==> config.mk <==
export PLATFORM = ihp-sg13g2
export DESIGN_NAME = gf_mult_seq_ctrl
export DESIGN_NICKNAME = d
export VERILOG_FILES = /design/src/rtl/gf_pkg.sv /design/src/rtl/gf_row_step.sv /design/src/rtl/gf_mult_seq_ctrl.sv
export SDC_FILE = /design/constraint.sdc
export NUM_CORES = 1
export LEC_CHECK = 0
export ABC_AREA = 1
export ABC_CLOCK_PERIOD_IN_PS = 1800
export BUFFER_PORTS_ARGS = -buffer_cell sg13g2_buf_2
export CORE_MARGIN = 20
export CORE_UTILIZATION = 58
export CTS_CLUSTER_DIAMETER = 150
export DETAILED_ROUTE_END_ITERATION = 10
export GPL_ROUTABILITY_DRIVEN = 1
export PLACE_DENSITY_LB_ADDON = 0.15
export SYNTH_ARGS = -nofsm -noshare
export SYNTH_HDL_FRONTEND = slang
export SYNTH_SLANG_ARGS = --single-unit
==> constraint.sdc <==
create_clock -name clk -period 1.8 [get_ports clk]
set_input_delay 0.18 -clock clk [delete_from_list [all_inputs] [get_ports clk]]
set_output_delay 0.18 -clock clk [all_outputs]
set_load 0.05 [all_outputs]
==> src/rtl/gf_pkg.sv <==
// Shared definitions for the iterative GF(2^M) multiplier slice.
package gf_pkg;

    // Default field degree and counter width used by the controller.
    localparam int GF_M     = 32;
    localparam int GF_CNT_W = 6;

    // Reduction polynomial x^32 + x^7 + x^5 + x^3 + x^2 + x + 1 without the x^32 term.
    localparam logic [31:0] GF_POLY_DEFAULT = 32'h0000_00AF;

    // Controller states.
    typedef enum logic [1:0] {
        IDLE = 2'd0,
        RUN  = 2'd1,
        DONE = 2'd2
    } gf_state_e;

endpackage

==> src/rtl/gf_row_step.sv <==
// One row of the GF(2^M) systolic multiplier: shift-and-reduce the running
// partial product, then add the multiplicand when the current multiplier bit is set.
module gf_row_step
    import gf_pkg::*;
#(
    parameter int M = GF_M
)
(
    input  logic [M-1:0] i_p,
    input  logic [M-1:0] i_a,
    input  logic [M-1:0] i_g,
    input  logic         i_bi,
    output logic [M-1:0] o_pNext
);

    logic [M-1:0] w_shifted;
    logic [M-1:0] w_reduce;
    logic [M-1:0] w_addend;

    // Multiply by x, fold the overflowing x^M term back in as g, add a when b_i is set.
    always_comb begin
        w_shifted = {i_p[M-2:0], 1'b0};
        w_reduce  = i_p[M-1] ? i_g : '0;
        w_addend  = i_bi ? i_a : '0;
        o_pNext   = w_shifted ^ w_reduce ^ w_addend;
    end

endmodule

==> src/rtl/gf_mult_seq_ctrl.sv <==
// Iterative GF(2^M) multiplier controller: one shared row-step datapath is
// reused for M cycles, walking b from its MSB down to bit 0.
module gf_mult_seq_ctrl
    import gf_pkg::*;
#(
    parameter int M     = GF_M,
    parameter int CNT_W = GF_CNT_W
)
(
    input  logic         clk,
    input  logic         rst,
    input  logic         in_valid,
    output logic         in_ready,
    input  logic [M-1:0] a_in,
    input  logic [M-1:0] b_in,
    input  logic [M-1:0] g_in,
    output logic         out_valid,
    input  logic         out_ready,
    output logic [M-1:0] p_out,
    output logic         busy
);

    localparam int             IDX_W    = (M > 1) ? $clog2(M) : 1;
    localparam logic [CNT_W-1:0] CNT_LOAD = CNT_W'(M - 1);

    gf_state_e        r_state;
    logic [M-1:0]     r_p;
    logic [M-1:0]     r_a;
    logic [M-1:0]     r_b;
    logic [M-1:0]     r_g;
    logic [CNT_W-1:0] r_cnt;
    logic             r_outValid;
    logic [M-1:0]     r_pOut;

    logic             w_canAccept;
    logic             w_accept;
    logic             w_bi;
    logic             w_lastStep;
    logic [M-1:0]     w_pNext;

    // Handshake and status decode; everything is held quiet while reset is asserted.
    always_comb begin
        w_canAccept = (r_state == IDLE) || ((r_state == DONE) && out_ready);
        in_ready    = w_canAccept & ~rst;
        w_accept    = in_valid & in_ready;
        w_bi        = r_b[r_cnt[IDX_W-1:0]];
        w_lastStep  = (r_cnt == '0);
        out_valid   = r_outValid & ~rst;
        busy        = (r_state != IDLE) & ~rst;
        p_out       = r_pOut;
    end

    gf_row_step #(
        .M (M)
    ) u_rowStep (
        .i_p     (r_p),
        .i_a     (r_a),
        .i_g     (r_g),
        .i_bi    (w_bi),
        .o_pNext (w_pNext)
    );

    // FSM, iteration counter and operand/accumulator registers.
    always_ff @(posedge clk) begin
        if (rst) begin
            r_state    <= IDLE;
            r_p        <= '0;
            r_a        <= '0;
            r_b        <= '0;
            r_g        <= '0;
            r_cnt      <= '0;
            r_outValid <= 1'b0;
            r_pOut     <= '0;
        end else begin
            case (r_state)
                IDLE: begin
                    if (w_accept) begin
                        r_a     <= a_in;
                        r_b     <= b_in;
                        r_g     <= g_in;
                        r_p     <= '0;
                        r_cnt   <= CNT_LOAD;
                        r_state <= RUN;
                    end
                end
                RUN: begin
                    r_p   <= w_pNext;
                    r_cnt <= r_cnt - 1'b1;
                    if (w_lastStep) begin
                        r_state    <= DONE;
                        r_outValid <= 1'b1;
                        r_pOut     <= w_pNext;
                    end
                end
                DONE: begin
                    if (out_ready) begin
                        r_outValid <= 1'b0;
                        r_pOut     <= '0;
                        if (w_accept) begin
                            r_a     <= a_in;
                            r_b     <= b_in;
                            r_g     <= g_in;
                            r_p     <= '0;
                            r_cnt   <= CNT_LOAD;
                            r_state <= RUN;
                        end else begin
                            r_state <= IDLE;
                        end
                    end
                end
                default: begin
                    r_state <= IDLE;
                end
            endcase
        end
    end

endmodule

==> results.json <==
{
  "fin_hold_ws_ns": 0.0247,
  "r2r_cells": 13,
  "slew_violations": 0,
  "clk_path_buf_depth": 3,
  "wl_metal3_um": 13900,
  "grt_max_degree": 17,
  "synth-seq-cells": 169,
  "finClkSkew_ns": 0.00579,
  "dp_cells": 1422,
  "synth_area_um2": 16600,
  "clock-sinks": 169,
  "cts_tree": "built",
  "cp-start-kind": "flop",
  "port_buffers": 134,
  "drt-total-wl_um": 33000,
  "min_period_over_period_pct": 91.4,
  "cts_buffers": 49,
  "wl_metal2_um": 18100,
  "drive_above_1_share_pct": 17.9,
  "yosys.area.top_type": "dfrbpq_1",
  "grt_usage_pct": 10.1,
  "tns_ns": 0,
  "syn_inst": 1072,
  "cts.clk_slew.worst_paths_ns": 0.03,
  "synth.most_common_cell": "nand2_1",
  "hold_class": "in -> reg",
  "drc": 0,
  "core-area_um2": 27400,
  "min_delay_path_depth": 3,
  "violations": "fanout limit",
  "critPathLaunch": "r_cnt[2]",
  "regToRegStartpoint": "r_cnt[2]",
  "overflow": 0,
  "antenna_found_initial": 0,
  "path_max_fanout": 8,
  "drv_fanout": 1,
  "setup_viol": 0,
  "fill_cells": 1164,
  "grt_pass1_wl_um": 52800,
  "synth_top_cells_by_count": "nand2_1 (177), dfrbpq_1 (169), nand3_1 (141)",
  "dieArea_um2": 43700,
  "synth_flop_cell": "dfrbpq_1",
  "area_delta_synth_final_pct": 28.5,
  "synth_top_area_share_pct": 50.0,
  "dr_total_vias": 8028,
  "powerDensity_nw_per_um2": 485,
  "p_leak_nw": 533,
  "end_kind": "flop",
  "design_area_um2": 21300,
  "ant_nets": 0,
  "relSlewSlack_pct": 85.4,
  "hold_violations": 0,
  "die_x_um": 209,
  "tightest_slew_ns": 0.366,
  "status": "complete, but fails checks",
  "cts_htree_levels": 5,
  "root_buffer": "buf_8",
  "crit_end": "r_p[25]",
  "worstHoldStart": "g_in[19]",
  "fmax_mhz": 608,
  "fin_total_pwr_mw": 10.3,
  "wire_per_inst_um": 21.4,
  "vias_per_cell": 5.21,
  "rsz0062_at_grt": "no",
  "num_rows": 43,
  "initial_utilization_pct": 60.5,
  "r2r_end": "r_p[25]",
  "final_cells": 1540,
  "drt_iter0_drc": 365,
  "worstSkewPairLatency_ns": 0.37,
  "dpl.hpwl_um": 24600,
  "ys_seq_area_share_pct": 50.0,
  "required_ns": 2.04,
  "layout_min_cycle_time_ns": 1.64,
  "nets": 1633,
  "place_area_um2": 18700,
  "yosys_warnings": 1,
  "place_congestion": 0.544,
  "nWellTaps": 0,
  "wl_metal4_um": 944,
  "r2r_setup_slack_ns": 0.16,
  "pin_count": 135,
  "grt_pass1_vias": 8306,
  "yosys-top-cells-area": "dfrbpq_1 (50%), nand2_1 (7.8%), nand3_1 (7.7%)",
  "critPathKind": "reg -> reg",
  "die_y_um": 209,
  "max_cap_viol_count": 0,
  "drt_pass1_iterations": 5,
  "synthDistinctLibCells": 26,
  "diodes": 0,
  "syn_avg_cell_area_um2": 15.4,
  "peakVddDrop_uv": 13100,
  "cp.arrival_ns": 1.88
}
-- stage by stage --
stage / util, % / worst slack [ns]
6_report: 77.7 / 0.155
2_1_floorplan: - / 0.283
4_1_cts: 77.6 / 0.0909
3_5_place_dp: 68.4 / 0.102
5_1_grt: 77.7 / 0.00515
3_3_place_gp: 68.4 / 0.203
-- flip-flops by register name (all words and copies together) (netlist names) --
name / cells
p_out: 32
r_a: 32
r_b: 32
r_cnt: 6
r_g: 32
r_outValid: 1
r_p: 32
r_state: 2
-- kinds of logic after synthesis --
logic type / Yosys count / share of synthesized area [%]
DFF: 169 / 50.0
other: 1 / 0.0438
buffers and inverters: 223 / 12.4
and+or+nand+nor: 454 / 24.0
AOI/OAI and AO/OA: 194 / 10.9
xor gates and xnor gates: 31 / 2.72
-- layer usage --
layer | share of wire (%) | GRT usage [%] | vias to the layer above
Metal1 | - | - | 4359
Metal2 | 55 | 26.2 | 3517
Metal3 | 42 | 15.2 | 152
Metal4 | 2.9 | 0.141 | 0
Metal5 | 0 | 0 | -
-- layout make-up --
type	instances	area [µm²]	area share [%]
clock inverter	9	49.0	0.230
sequential	169	8280	38.9
tie	169	1230	5.76
inverter	143	811	3.81
timing repair buffer	322	3190	15.0
multi-input combinational	679	6210	29.2
clock buffer	49	1500	7.07
-- layout by cell type, fill, tap and decap left out --
cell           netlist  layout
inv_2                5       5
nand2_1            177     177
buf_1               24     115
nand4_1             32      32
tiehi                1     169
nand2_2             59      59
o21ai_1            108     108
nor2b_1              2       2
inv_8                1       1
nand2b_1            32      32
nor3_1               2       2
buf_8               18      35
nor3_2               1       1
nand3_1            141     141
dlygate4sd3_1        0      60
xnor2_1             12      12
buf_2               22     142
a21oi_1             79      79
buf_4                9       3
a21oi_2              7       7
nor2_2               3       3
xor2_1              19      19
dfrbpq_1           169     168
inv_1              135     144
dfrbpq_2             0       1
inv_4                2       2
nor2_1               5       5
buf_16               7      16
-- power by group --
group	switching (mW)	total (mW)	internal (mW)
Clock	1.24	3.89	2.65
Sequential	0.0941	5.44	5.34
Combinational	0.599	0.992	0.393
Total	1.93	10.3	8.38
-- worst min-delay path by stage --
stage                    end  slack, ns
floorplan            r_b[31]       0.27
global placement      r_g[6]       0.28
detailed placement  p_out[6]       0.29
CTS                  r_a[13]    0.00005
global route         r_a[17]      0.001
finish               r_g[19]       0.02
-- worst max-delay path: stages, from the launching register on --
cell and delay [ns]:
dfrbpq_2 0.23, buf_2 0.13, buf_1 0.11, nand2_1 0.05, nand3_1 0.10, nand3_1 0.07, nand3_1 0.08, nand3_1 0.05
buf_1 0.16, buf_1 0.19, nand4_1 0.16, nand2_2 0.07, nand2_2 0.05, a21oi_1 0.06
-- timing repair --
| item | CTS | global route |
|---|---|---|
| setup buffers | 0 | 0 |
| setup endpoints to repair | 0 | 42 |
| hold buffers | 59 | 1 |
| resized for setup | 0 | 2 |
| hold endpoints to repair | 59 | 1 |
Note: power is estimated with default switching activity, not from simulation.
